==> config.mk <==
export PLATFORM = asap7
export DESIGN_NAME = lm70_multi_spi_reader
export DESIGN_NICKNAME = d
export VERILOG_FILES = /design/src/rtl/lm70_multi_spi_reader.sv
export SDC_FILE = /design/constraint.sdc
export NUM_CORES = 1
export LEC_CHECK = 0
export BUFFER_PORTS_ARGS = -buffer_cell BUFx2_ASAP7_75t_R
export CAP_MARGIN = 20
export CELL_PAD_IN_SITES_DETAIL_PLACEMENT = 1
export CELL_PAD_IN_SITES_GLOBAL_PLACEMENT = 1
export CORE_ASPECT_RATIO = 0.6
export CORE_UTILIZATION = 27
export CORNER = BC
export DETAILED_ROUTE_END_ITERATION = 8
export HOLD_SLACK_MARGIN = 12.0
export PLACE_DENSITY = 0.65
export RECOVER_POWER = 100
export SLEW_MARGIN = 20
export SYNTH_ARGS = -nofsm -noshare
export SYNTH_HDL_FRONTEND = slang
export SYNTH_SLANG_ARGS = --single-unit
==> constraint.sdc <==
# times in ps, capacitances in fF
create_clock -name clk -period 235 [get_ports clk]
set_input_delay 23.5 -clock clk [delete_from_list [all_inputs] [get_ports clk]]
set_output_delay 23.5 -clock clk [all_outputs]
set_load 10 [all_outputs]
==> src/rtl/lm70_multi_spi_reader.sv <==
// Round-robin SPI master polling NUM_CH LM70-class sensors on a shared SCK/SIO bus.
// Optional hysteresis alarm per channel when LM70_ALARM_EN is defined.
module lm70_multi_spi_reader #(
   parameter int NUM_CH     = 2,
   parameter int FRAME_BITS = 16,
   parameter int TEMP_BITS  = 11,
   parameter int SCK_DIV    = 4,
   parameter int GAP_CYCLES = 8,
   localparam int CH_W      = (NUM_CH > 1) ? $clog2(NUM_CH) : 1
) (
   input  logic                        clk,
   input  logic                        rst,
   input  logic                        en,
   input  logic                        sio,
   output logic                        sck,
   output logic [NUM_CH-1:0]           cs_n,
   output logic [NUM_CH*TEMP_BITS-1:0] temp_flat,
   output logic                        valid,
   output logic [CH_W-1:0]             valid_ch,
   output logic                        busy
`ifdef LM70_ALARM_EN
   ,
   input  logic signed [TEMP_BITS-1:0] thr_hi,
   input  logic signed [TEMP_BITS-1:0] thr_lo,
   output logic [NUM_CH-1:0]           alarm
`endif
);

   localparam int MAX_CNT = (SCK_DIV > GAP_CYCLES) ? SCK_DIV : GAP_CYCLES;
   localparam int CNT_W   = $clog2(MAX_CNT + 1);
   localparam int BIT_W   = $clog2(FRAME_BITS + 1);

   localparam logic [CNT_W-1:0] DIV_LAST = CNT_W'(SCK_DIV - 1);
   localparam logic [CNT_W-1:0] GAP_LAST = CNT_W'(GAP_CYCLES - 1);
   localparam logic [BIT_W-1:0] BIT_LAST = BIT_W'(FRAME_BITS - 1);
   localparam logic [CH_W-1:0]  PTR_LAST = CH_W'(NUM_CH - 1);

   typedef enum logic [2:0] {
      IDLE,
      CS_SETUP,
      SHIFT,
      CS_HOLD,
      LATCH,
      GAP
   } state_t;

   state_t                  state;
   logic [CNT_W-1:0]        cnt;
   logic [BIT_W-1:0]        bit_cnt;
   logic [CH_W-1:0]         ptr;
   logic [FRAME_BITS-1:0]   shreg;
   logic signed [TEMP_BITS-1:0] new_temp;

   // Temperature field is the leading TEMP_BITS of the frame, MSB first.
   assign new_temp = shreg[FRAME_BITS-1 -: TEMP_BITS];

   function automatic logic [NUM_CH-1:0] cs_sel(input logic [CH_W-1:0] p);
      return ~(NUM_CH'(1) << p);
   endfunction

   // NOTE: every register here is assigned with <= so all next-state values are
   // computed from the same pre-edge snapshot, independent of statement order.
   always_ff @(posedge clk) begin
      if (rst) begin
         state    <= IDLE;
         cnt      <= '0;
         bit_cnt  <= '0;
         ptr      <= '0;
         shreg    <= '0;
         sck      <= 1'b0;
         cs_n     <= '1;
         valid    <= 1'b0;
         valid_ch <= '0;
         busy     <= 1'b0;
         // NOTE: the reading registers are cleared too, so downstream display
         // logic never sees stale data from before a reset.
         temp_flat <= '0;
`ifdef LM70_ALARM_EN
         alarm    <= '0;
`endif
      end else begin
         valid <= 1'b0;
         case (state)
            IDLE: begin
               if (en) begin
                  state <= CS_SETUP;
                  cs_n  <= cs_sel(ptr);
                  busy  <= 1'b1;
                  cnt   <= '0;
               end
            end

            CS_SETUP: begin
               if (cnt == DIV_LAST) begin
                  cnt     <= '0;
                  bit_cnt <= '0;
                  state   <= SHIFT;
               end else begin
                  cnt <= cnt + CNT_W'(1);
               end
            end

            // sio is captured on the same edge that raises sck; the sensor changed
            // it on the previous falling edge, so it has had a full half-period to settle.
            SHIFT: begin
               if (cnt == DIV_LAST) begin
                  cnt <= '0;
                  if (!sck) begin
                     sck   <= 1'b1;
                     shreg <= (shreg << 1) | FRAME_BITS'(sio);
                  end else begin
                     sck <= 1'b0;
                     if (bit_cnt == BIT_LAST) begin
                        state <= CS_HOLD;
                     end else begin
                        bit_cnt <= bit_cnt + BIT_W'(1);
                     end
                  end
               end else begin
                  cnt <= cnt + CNT_W'(1);
               end
            end

            CS_HOLD: begin
               if (cnt == DIV_LAST) begin
                  cnt   <= '0;
                  cs_n  <= '1;
                  state <= LATCH;
               end else begin
                  cnt <= cnt + CNT_W'(1);
               end
            end

            LATCH: begin
               for (int k = 0; k < NUM_CH; k++) begin
                  if (ptr == CH_W'(k)) begin
                     temp_flat[k*TEMP_BITS +: TEMP_BITS] <= new_temp;
`ifdef LM70_ALARM_EN
                     if (new_temp > thr_hi) begin
                        alarm[k] <= 1'b1;
                     end else if (new_temp < thr_lo) begin
                        alarm[k] <= 1'b0;
                     end
`endif
                  end
               end
               valid    <= 1'b1;
               valid_ch <= ptr;
               ptr      <= (ptr == PTR_LAST) ? '0 : ptr + CH_W'(1);
               busy     <= 1'b0;
               cnt      <= '0;
               state    <= GAP;
            end

            GAP: begin
               if (cnt == GAP_LAST) begin
                  cnt <= '0;
                  if (en) begin
                     state <= CS_SETUP;
                     cs_n  <= cs_sel(ptr);
                     busy  <= 1'b1;
                  end else begin
                     state <= IDLE;
                  end
               end else begin
                  cnt <= cnt + CNT_W'(1);
               end
            end

            default: begin
               state <= IDLE;
               cs_n  <= '1;
               sck   <= 1'b0;
               busy  <= 1'b0;
            end
         endcase
      end
   end

endmodule

======== After elaboration in Yosys (flattened, before gate mapping) ========
Index checks and enable logic that the tools add are counted.
cells by class
  shift-type cells ........................ 1
  eq/ne operators ......................... 16
  bitwise logic cells ..................... 7
  multiplexer cells ....................... 30
  reductions and logical operators ........ 15
  add/subtract/negate cells ............... 3
operators with widths
  cell                   number
  $mux W3                7
  $mux W5                4
  $pmux W3 S6            1
  $ne A2 B2 Y1 const B   8
  $or A16 B1 Y16         1
  $pmux W4 S4            1
  $mux W4                3
  $pmux W5 S2            1
  $reduce_and A2 Y1      5
  $pmux W2 S4            1
  $mux W1                7
  $reduce_and A7 Y1      1
  $eq A3 B2 Y1 const B   2
  $eq A3 B3 Y1 const B   2
  $mux W2                3
  $reduce_and A3 Y1      2
  $reduce_or A3 Y1       2
  $add A5 B1 Y5 const B  1
  $eq A5 B4 Y1 const B   1
  $not A1 Y1             5
  $reduce_and A5 Y1      1
  $reduce_or A5 Y1       1
  $add A4 B1 Y4 const B  1
  $eq A4 B2 Y1 const B   1
  10 further kinds       10
word-level totals
  register bits ........................... 57
  logic and storage cells ................. 84
  bits of input ports ..................... 4

======== Longest topological paths before layout ========
Gate-level depths: netlist (run 1).
  depth in word-level cells ............... 5
  gate-level depth with buffers ........... 8
  mapped depth without buffers ............ 5

======== Least setup slack after synthesis (run 1) ========
Ideal clock, no wire load.
  path type ............................... register -> register
  start ................................... register state[0]
  end ..................................... register bit_cnt[2]
  period minus slack after synthesis ...... 188.8 ps
  buffers on the path ..................... 1
  slack ................................... 46.2 ps
  arrival time ............................ 173.6 ps
  stages on the path, launching flop included .. 6
  cells stage by stage .................... DFFHQNx1 > BUFx2 > OA211x2 > OA21x2 > AND5x1 > OA31x2
between the ends
  longest elaborated chain between the ends .. 3
RTL lines
  element                                                              line  text
  start: declaration                                                   47    state_t state;
  start signal: assignment                                             65    state <= IDLE;
  start signal: assignment                                             86    state <= CS_SETUP;
  start signal: assignment                                             97    state <= SHIFT;
  $eq A3 B2 Y1 or $eq A3 B1 Y1 (tied branches)                         83    case (state)
  $ne A2 B2 Y1 (no source line) or $reduce_bool A2 Y1 (tied branches)  n/a
  $reduce_and A5 Y1 (no source line)                                   n/a
  end signal: assignment                                               116   bit_cnt <= bit_cnt + BIT_W'(1);
  end: declaration                                                     49    logic [BIT_W-1:0] bit_cnt;
Parallel ways exist; a longest one is shown, timed or not.
A chain may end at the register's enable or synchronous reset.

======== Final worst setup path (run 1) ========
  start ................................... register state[1]
  end ..................................... register temp_flat[9]
between the ends
  longest elaborated chain between the ends .. 2
RTL lines
  element                             line  text
  $eq A3 B3 Y1                        83
  $reduce_and A2 Y1 (no source line)  n/a
  end signal: indexed assignment      137   temp_flat[k*TEMP_BITS +: TEMP_BITS] <= new_temp;
  end: declaration                    17    output logic [NUM_CH*TEMP_BITS-1:0] temp_flat,
Every way passes these cells.

==> results of run 1 <==
kinds of logic (layout without fill, tap and decap cells):
group	Yosys count	in the layout	share of synthesized area
DFF	57	57	0.4258
buffers and inverters	76	120	0.1057
xor gates and xnor gates	2	2	0.008218
AOI/OAI and AO/OA	86	86	0.2503
and+or+nand+nor	88	88	0.2099
power groups by stage:
stage	logic [W]	clock network (W)	registers [W]
6_report	0.0000699	0.000514	0.000376
4_1_cts	0.0000706	0.000520	0.000376
3_3_place_gp	0.0000683	0	0.000389
2_1_floorplan	0.0000595	0	0.000388
3_5_place_dp	0.0000684	0	0.000389
5_1_grt	0.0000732	0.000531	0.000376
synthesized netlist by cell type, drive strengths merged:
master  count
OA33        1
XOR2        1
DFFHQN     57
AND5        3
BUF        21
OA31        2
AOI221      1
OR4         3
AND3        6
OR3         8
OR2         3
AND4        7
XNOR2       1
AO21       17
AO32        1
INV        55
NOR2       10
AOI21       5
NAND2      35
OAI22       1
NAND3       1
OA211      44
AND2       12
OA21        8
OAI21       6
routing by layer:
metal | global-route usage | vias to the layer above
M7 | 0 | -
M6 | 0 | 0
M5 | 0.01346 | 0
M4 | 0.02267 | 28
M3 | 0.08103 | 100
M2 | 0.1273 | 1452
M1 | - | 1116
layout by cell type (no fill, tap or decap), types with 2 or more instances in the layout:
cell type  instances
DFFHQNx1          57
INVx1             55
OA211x2           44
BUFx2             42
NAND2x1           34
AO21x1            17
AND2x2            12
BUFx4              9
NOR2x1             8
OA21x2             8
OR3x1              8
AND3x1             6
OAI21x1            6
AND4x1             6
AOI21x1            5
BUFx3              5
BUFx24             4
OR4x1              3
OR2x2              3
AND5x1             3
NOR2x2             2
OA31x2             2
BUFx6f             2
area by class of cell:
type                       count  area, µm²  area share
tap                           68      1.983     0.04292
multi-input combinational    176      18.28      0.3957
inverter                      55      2.406     0.05207
sequential                    57      16.62      0.3597
clock inverter                 1     0.1021    0.002209
timing repair buffer          49      3.791     0.08204
clock buffer                  15      3.018     0.06532
repair_timing:
item / 4_1_cts / 5_1_grt
hold buffers: 6 / 0
endpoints found under the hold margin: 5 / 0
setup buffers: 0 / 0
setup endpoints to repair: 0 / 0
stage by stage:
| stage | util | setup slack [ps] | instances | hold slack [ps] |
|---|---|---|---|---|
| finish | 0.3259 | 32.43 | 421 | 14.93 |
| global route | 0.3259 | 26.92 | 421 | 14.21 |
| CTS | 0.3264 | 35.33 | 421 | 14.16 |
| detailed placement | 0.3013 | 31.33 | 399 | 39.60 |
| global placement | 0.3013 | 35.98 | 399 | 39.35 |
| floorplan | - | 46.21 | 309 | 19.85 |
worst max-delay path, stage by stage, from the launching register on:
cell      delay (ps)
DFFHQNx1          59
NAND2x2           32
NOR2x1            42
AND2x2            31
NAND2x1            8
OA211x2           20
sequential cells by signal, indices dropped and copies added (netlist names):
signal	count
sck	1
valid_ch	1
bit_cnt	5
state	3
temp_flat	22
valid	1
cs_n	2
shreg	16
busy	1
ptr	1
cnt	4
worst max-delay path by stage:
stage / from / to / slack [ps] / depth (start not counted)
after global placement: state[1]$_SDFFE_PP0P_ / temp_flat[10]$_SDFFE_PP0P_ / 36 / 5
after detailed placement: state[1]$_SDFFE_PP0P_ / temp_flat[9]$_SDFFE_PP0P_ / 31 / 5
after global routing: state[1]$_SDFFE_PP0P_ / temp_flat[9]$_SDFFE_PP0P_ / 27 / 5
after CTS: state[1]$_SDFFE_PP0P_ / temp_flat[9]$_SDFFE_PP0P_ / 35 / 5
after floorplan: state[0]$_SDFFE_PP0P_ / bit_cnt[2]$_SDFFE_PP0P_ / 46 / 5
final: state[1]$_SDFFE_PP0P_ / temp_flat[9]$_SDFFE_PP0P_ / 32 / 5
==> impl_metrics.py, run 1 <==
metrics = {
    "power_and_ir_drop": {
        "max-vdd-ir-drop_v": 0.004946,
        "p_switching_w": 0.0002029,
        "power_density_nw_per_um2": 20780,
        "clockPowerShare": 0.536,
        "swShare": 0.2113,
        "p_int_w": 0.0007574,
        "seqPwrFrac": 0.392,
        "power_frac_comb": 0.073,
        "leakagePower_nw": 31.69,
        "power_w": 0.0009603,
    },
    "clock_network": {
        "htreeDepth": 3,
        "clk_pin_slew_worst_paths_ps": 16,
        "cts_tree": "done",
        "insertion_delay_ps": 47,
        "clock-sinks": 57,
        "cts-root-buf": "BUFx4",
        "cts_resized": 0,
        "clock_path_buffers": 2,
        "numCtsBuffers": 9,
    },
    "critical_path": {
        "cp-end-kind": "flop",
        "cp-start-kind": "flop",
        "setup.worst_path.class": "reg -> reg",
        "reg2reg_slack_ps": 32,
        "cp.arrival_ps": 242,
        "reg2reg_to": "temp_flat[9]$_SDFFE_PP0P_",
        "timing.rr.start": "state[1]$_SDFFE_PP0P_",
        "reg2reg_depth": 5,
        "cp_max_fo": 14,
        "cp.required_ps": 274,
    },
    "logic_synthesis": {
        "synth.distinct_cells": 30,
        "synth_warnings": 1,
        "synthTopCellsByArea": "DFFHQNx1 43%, OA211x2 13%, NAND2x1 7.6%",
        "synth_fp_nets": 313,
        "avgSynthCellArea_um2": 0.1263,
        "syn_inst": 309,
        "yosysTopAreaCellShare": 0.4258,
        "seq_area_frac_synth": 0.4258,
        "synth_largest_area_cell": "DFFHQNx1",
        "ys_seq_elements": 57,
        "netlist_area_um2": 39.03,
    },
    "detailed_routing": {
        "routed-wl-m4_um": 59,
        "wl_um": 771,
        "drt_iter0_drc": 88,
        "top_layer": "M5",
        "viasPerCell": 6.404,
        "postRouteAntennaNets": 0,
        "wire_per_inst_um": 1.831,
        "dr.pass1.iters": 4,
        "m2_length_um": 376,
        "dr_wl_m3_um": 322,
        "drcViolationCount": 0,
        "routed-via-count": 2696,
    },
    "hold_path": {
        "whs_endpoint": "cnt[0]$_SDFFE_PP0P_",
        "min_path_type": "in -> reg",
        "hp-start": "rst",
        "whs_path_depth": 4,
    },
    "floorplan": {
        "io_pins": 32,
        "die_w_um": 17.52,
        "dieArea_um2": 198.2,
        "die_y_um": 11.31,
        "core.rowCount": 34,
        "start_util": 0.2753,
        "design.core.area_um2": 141.8,
    },
    "sta": {
        "finalHoldViolCount": 0,
        "slew_headroom": 0.7497,
        "setup_tns_ps": 0,
        "max_freq_mhz": 4937,
        "finalCritPeriodShare": 0.8620,
        "period_needed_ps": 202.6,
        "rsz0062_at_grt": "false",
        "finalMaxSlewViolations": 0,
        "fin_skew_ps": 3.153,
        "tightest_slew_ps": 80.10,
        "setup_viol": 0,
    },
    "global_routing": {
        "grt_pass1_vias": 2505,
        "grt_pass1_wl_um": 1241,
        "grt_max_degree": 31,
        "overflow": 0,
        "grt_use_total": 0.04958,
    },
    "placement": {
        "hpwlAfterDp_um": 562.5,
        "gp_congestion": 0.5494,
        "place_area_um2": 42.72,
        "port_buffers": 31,
    },
    "final_layout": {
        "drive_gt1_frac": 0.3994,
        "num-fill-cells": 803,
        "area_delta_synth_final_pct": 18.38,
        "post-route-cell-area_um2": 46.20,
        "final_nets": 352,
        "diodes": 0,
    },
    "status": {
        "run_status": "complete, no violations",
    },
    "job": {
        "cap_violations": 0,
    },
}
Note: power is estimated with default switching activity, not from simulation.
==> run 2: changes to the inputs <==
BUFFER_PORTS_ARGS = -buffer_cell BUFx4_ASAP7_75t_R   (was -buffer_cell BUFx2_ASAP7_75t_R)
==> run 2 against run 1 <==
Count of clock-buffer cells in the layout down 2. Via count grew 1.5%. Total power shrank 21%. Clock skew decreased by 0.34 ps. Combinational power fell by 2%.
==> impl_metrics.py, run 2 (synthesized netlist as in run 1, its figures left out) <==
metrics = {
    "sta": {
        "setup_viol": 0,
        "finalMaxSlewViolations": 0,
        "finalHoldViolCount": 0,
        "setup_tns_ps": 0,
        "whs_ps": 16.16,
        "tightest_slew_ps": 76.73,
        "period_needed_ps": 211.5,
        "finalCritPeriodShare": 0.9001,
        "max_freq_mhz": 4728,
        "slew_headroom": 0.7602,
        "rsz0062_at_grt": "false",
        "fin_skew_ps": 2.809,
    },
    "final_layout": {
        "reg_top3": "temp_flat: 22 flops, shreg: 16 flops, bit_cnt: 5 flops",
        "area_delta_synth_final_pct": 14.53,
        "diodes": 0,
        "regMostFlops": "temp_flat",
        "final_cell_mix": "57 x DFFHQNx1, 55 x INVx1, 44 x OA211x2",
        "final_common_cell": "DFFHQNx1",
        "num-fill-cells": 784,
        "largest_register_ffs": 22,
        "final_nets": 350,
        "drive_gt1_frac": 0.3932,
    },
    "floorplan": {
        "design.core.area_um2": 141.8,
        "dieArea_um2": 198.2,
        "start_util": 0.2753,
        "die_y_um": 11.31,
        "core.rowCount": 34,
        "io_pins": 32,
        "die_w_um": 17.52,
    },
    "global_routing": {
        "grt_pass1_vias": 2633,
        "grt_use_total": 0.05107,
        "overflow": 0,
        "grt_pass1_wl_um": 1278,
        "grt_max_degree": 40,
    },
    "hold_path": {
        "min_path_type": "in -> reg",
    },
    "clock_network": {
        "htreeDepth": 3,
        "clk_pin_slew_worst_paths_ps": 15,
        "insertion_delay_ps": 46,
        "clock-sinks": 57,
        "cts-root-buf": "BUFx4",
        "cts_resized": 0,
        "clock_path_buffers": 2,
        "numCtsBuffers": 9,
        "cts_tree": "done",
    },
    "detailed_routing": {
        "drt_iter0_drc": 74,
        "viasPerCell": 6.532,
        "wire_per_inst_um": 1.890,
        "dr.pass1.iters": 2,
        "drcViolationCount": 0,
        "dr_wl_m3_um": 329,
        "routed-via-count": 2737,
        "postRouteAntennaNets": 0,
        "m2_length_um": 387,
        "wl_um": 792,
        "routed-wl-m4_um": 56,
    },
    "power_and_ir_drop": {
        "power_density_nw_per_um2": 16990,
        "leakagePower_nw": 30.04,
        "max-vdd-ir-drop_v": 0.003744,
    },
    "critical_path": {
        "setup.worst_path.class": "reg -> reg",
        "cp-end-kind": "flop",
        "cp-start-kind": "flop",
        "cp.arrival_ps": 255,
        "cp_max_fo": 8,
        "cp.required_ps": 279,
    },
    "status": {
        "run_status": "complete, no violations",
    },
    "placement": {
        "port_buffers": 31,
        "gp_congestion": 0.5505,
        "hpwlAfterDp_um": 571.1,
    },
    "job": {
        "cap_violations": 0,
    },
}
[run 2: cell count changes in the layout (fill, tap and decap cells not counted)]
cell / change
BUFx3: -1
BUFx4: +3
BUFx12: +1
BUFx6f: -1
NOR2x2: -1
BUFx2: -2
BUFx24: -4
INVx3: +2
NOR2x1: +1
[run 2: worst paths after layout]
check	from	to	slack, ps	cells past startpoint
setup / recovery	state[0]$_SDFFE_PP0P_	shreg[14]$_SDFFE_PP0P_	23	6
hold / removal	sio	shreg[0]$_SDFFE_PP0P_	16	3
setup reg to reg	state[0]$_SDFFE_PP0P_	shreg[14]$_SDFFE_PP0P_	23	6
hold reg to reg	busy$_SDFFE_PP0P_	busy$_SDFFE_PP0P_	40	1
[run 2: where the power goes]
group	internal, W	switching (W)
Combinational	0.0000277	0.0000410
Clock	0.000171	0.000143
Sequential	0.000371	0.00000541
Total	0.000570	0.000190
[run 2: repair_timing]
action | CTS | global route
endpoints found under the hold margin | 5 | 0
setup buffers | 0 | 0
hold buffers | 5 | 0
endpoints found under the setup margin | 0 | 0
[run 2: critical path, stage by stage (launching register included)]
cell      delay (ps)
DFFHQNx1          55
NAND2x1           23
NOR2x1            24
NAND3x1           39
BUFx2             31
NAND2x1            8
OA211x2           26
[run 2: final cells by class]
type	count	area, µm²	area share
Inverter	55	2.406	0.05382
Sequential cell	57	16.62	0.3718
Multi-Input combinational cell	176	18.23	0.4077
Clock inverter	3	0.2479	0.005545
Tap cell	68	1.983	0.04436
Clock buffer	13	1.575	0.03523
Timing Repair Buffer	47	3.645	0.08154
[run 2: metrics by stage]
| stage | setup slack (ps) | instance area (µm²) | instances | total power (W) | util |
|---|---|---|---|---|---|
| after CTS | 33.50 | 45.66 | 419 | 0.0007680 | 0.3221 |
| final | 23.47 | 44.70 | 419 | 0.0007597 | 0.3153 |
| after detailed placement | 28.32 | 43.48 | 398 | 0.0004583 | 0.3067 |
| after global placement | 32.34 | 43.48 | 398 | 0.0004578 | 0.3067 |
| after global routing | 14.72 | 44.70 | 419 | 0.0007795 | 0.3153 |
| after floorplan | 46.21 | 39.03 | 309 | 0.0004476 | - |
[run 2: metal layers]
| metal | global-route usage | share of wire |
|---|---|---|
| M6 | 0 | 0 |
| M7 | 0 | 0 |
| M5 | 0.01474 | 0.024 |
| M3 | 0.08593 | 0.42 |
| M4 | 0.02128 | 0.071 |
| M2 | 0.1294 | 0.49 |
==> run 3: changes to the inputs <==
clock period = 220 ps   (was 235 ps; I/O delays follow)
==> run 3 against run 2 <==
Sequential power is 6.4% higher. Combinational power rose by 11%. Worst hold slack worse by 1.4 ps. Sequential cell count stayed put. Cell area increased by 0.68%. Via count is 2.6% lower. Routed wire length down 1.8%. Non-clock buffer count up 2. Critical path type unchanged. Critical endpoint unchanged. Largest cell class unchanged. Highest routed layer unchanged.
==> impl_metrics.py, run 3 (synthesized netlist as in run 1, its figures left out) <==
metrics = {
    "final_layout": {
        "reg_top3": "temp_flat: 22 flops, shreg: 16 flops, bit_cnt: 5 flops",
        "post-route-cell-area_um2": 45.01,
        "largest_register_ffs": 22,
        "final_cell_mix": "57 x DFFHQNx1, 55 x INVx1, 44 x OA211x2",
        "regMostFlops": "temp_flat",
        "final_nets": 352,
        "area_delta_synth_final_pct": 15.31,
        "num-fill-cells": 809,
        "diodes": 0,
        "drive_gt1_frac": 0.3966,
        "final_common_cell": "DFFHQNx1",
        "final_cells": 421,
    },
    "placement": {
        "port_buffers": 31,
        "place_inst": 399,
        "gp_congestion": 0.5662,
        "hpwlAfterDp_um": 563.3,
        "pre_cts_ws_ps": 17.66,
        "place_area_um2": 43.74,
    },
    "detailed_routing": {
        "postRouteAntennaNets": 0,
        "wl_um": 778,
        "drcViolationCount": 0,
        "dr.pass1.iters": 4,
        "viasPerCell": 6.335,
        "routed-via-count": 2667,
        "drt_iter0_drc": 67,
        "wire_per_inst_um": 1.848,
    },
    "power_and_ir_drop": {
        "power_w": 0.0007785,
        "power_density_nw_per_um2": 17300,
        "power_frac_comb": 0.098,
        "p_switching_w": 0.0002307,
        "seqPwrFrac": 0.514,
        "swShare": 0.2963,
        "max-vdd-ir-drop_v": 0.004184,
        "clockPowerShare": 0.387,
        "leakagePower_nw": 30.33,
        "p_int_w": 0.0005478,
    },
    "clock_network": {
        "cts-root-buf": "BUFx4",
        "clk_pin_slew_worst_paths_ps": 17,
        "insertion_delay_ps": 47,
        "post-cts-setup-buffers": 0,
        "cts_tree": "done",
        "clock-sinks": 57,
        "clock_path_buffers": 2,
        "numCtsBuffers": 9,
        "htreeDepth": 3,
    },
    "critical_path": {
        "setup.worst_path.class": "reg -> reg",
        "cp_max_fo": 9,
        "path_buf_inv": 1,
        "reg2reg_slack_ps": 17,
        "path_cells": "NAND2x1 -> NOR2x1 -> NAND3x1 -> BUFx2 -> NAND2x1 -> OA211x2",
        "reg2reg_depth": 6,
        "cp_slowest_stage_delay_ps": 51,
        "cp-end-kind": "flop",
        "cp.arrival_ps": 248,
        "reg2reg_to": "shreg[14]$_SDFFE_PP0P_",
        "cp-start-kind": "flop",
        "critPathMostFrequentCell": "NAND2x1",
        "cp.required_ps": 265,
        "cp_top_family": "simple AND/OR/NAND/NOR gates",
        "timing.rr.start": "state[0]$_SDFFE_PP0P_",
        "crit_slowest_cell": "DFFHQNx1",
    },
    "global_routing": {
        "grt_most_used_layer": "M2",
        "grtUsagem3": 0.08229,
        "grt_pass1_vias": 2537,
        "grt_pass1_wl_um": 1260,
        "grt_max_degree": 41,
        "grt_use_total": 0.05021,
        "grt_use_m2": 0.1293,
        "overflow": 0,
        "use_m4": 0.02088,
    },
    "sta": {
        "fin_skew_ps": 2.649,
        "tightest_slew_ps": 76.89,
        "finalMaxSlewViolations": 0,
        "rsz0062_at_grt": "false",
        "setup_tns_ps": 0,
        "setup_ws_ps": 16.67,
        "period_needed_ps": 203.3,
        "setup_viol": 0,
        "finalCritPeriodShare": 0.9242,
        "slew_headroom": 0.7597,
        "max_freq_mhz": 4918,
        "finalHoldViolCount": 0,
    },
    "floorplan": {
        "design.core.area_um2": 141.8,
        "io_pins": 32,
        "die_y_um": 11.31,
        "dieArea_um2": 198.2,
        "die_w_um": 17.52,
        "core.rowCount": 34,
        "start_util": 0.2753,
    },
    "hold_path": {
        "hp-start": "rst",
        "whs_endpoint": "busy$_SDFFE_PP0P_",
        "min_path_type": "in -> reg",
        "whs_path_depth": 4,
    },
    "job": {
        "cap_violations": 0,
    },
    "status": {
        "run_status": "complete, no violations",
    },
}
run 3: cell type report:
type                            count  area (µm²)  share of cell area
Clock buffer                        9      0.9185             0.02041
Clock inverter                      7      0.8602             0.01911
Inverter                           55       2.406             0.05345
Multi-Input combinational cell    176       18.23              0.4049
Sequential cell                    57       16.62              0.3693
Tap cell                           68       1.983             0.04406
Timing Repair Buffer               49       3.995             0.08876
run 3: worst max-delay path by stage:
stage	from	to	slack, ps	cells after the start
2_1_floorplan	state[0]$_SDFFE_PP0P_	bit_cnt[2]$_SDFFE_PP0P_	31	5
3_3_place_gp	state[0]$_SDFFE_PP0P_	bit_cnt[2]$_SDFFE_PP0P_	22	6
3_5_place_dp	state[0]$_SDFFE_PP0P_	bit_cnt[2]$_SDFFE_PP0P_	18	6
4_1_cts	state[0]$_SDFFE_PP0P_	bit_cnt[2]$_SDFFE_PP0P_	22	6
5_1_grt	state[0]$_SDFFE_PP0P_	shreg[14]$_SDFFE_PP0P_	8	6
6_report	state[0]$_SDFFE_PP0P_	shreg[14]$_SDFFE_PP0P_	17	6
run 3: power groups by stage:
stage / registers, W / logic, W / clock network, W
after detailed placement: 0.000415 / 0.0000764 / 0
after floorplan: 0.000415 / 0.0000635 / 0
after global placement: 0.000415 / 0.0000757 / 0
after CTS: 0.000401 / 0.0000788 / 0.000307
after global routing: 0.000400 / 0.0000799 / 0.000318
final: 0.000401 / 0.0000763 / 0.000302
run 3: timing repair:
| item | CTS | global route |
|---|---|---|
| resized for setup | 0 | 0 |
| endpoints found under the hold margin | 5 | 0 |
| hold buffers | 6 | 0 |
run 3: through the flow:
| step | util | hold WS [ps] |
|---|---|---|
| finish | 0.3175 | 14.76 |
| global route | 0.3175 | 13.85 |
| CTS | 0.3241 | 14.19 |
| detailed placement | 0.3085 | 39.41 |
| global placement | 0.3085 | 39.37 |
| floorplan | - | 18.35 |
run 3: worst reg2reg max path, stage delays in order (launching register included):
cell,delay [ps]
DFFHQNx1,51
NAND2x1,23
NOR2x1,25
NAND3x1,37
BUFx2,32
NAND2x1,9
OA211x2,26
run 3: layer usage:
layer / vias to the layer above / routed length [µm]
M7: - / 0
M6: 0 / 0
M5: 0 / 21
M4: 26 / 47
M3: 88 / 318
M2: 1437 / 391
M1: 1116 / -
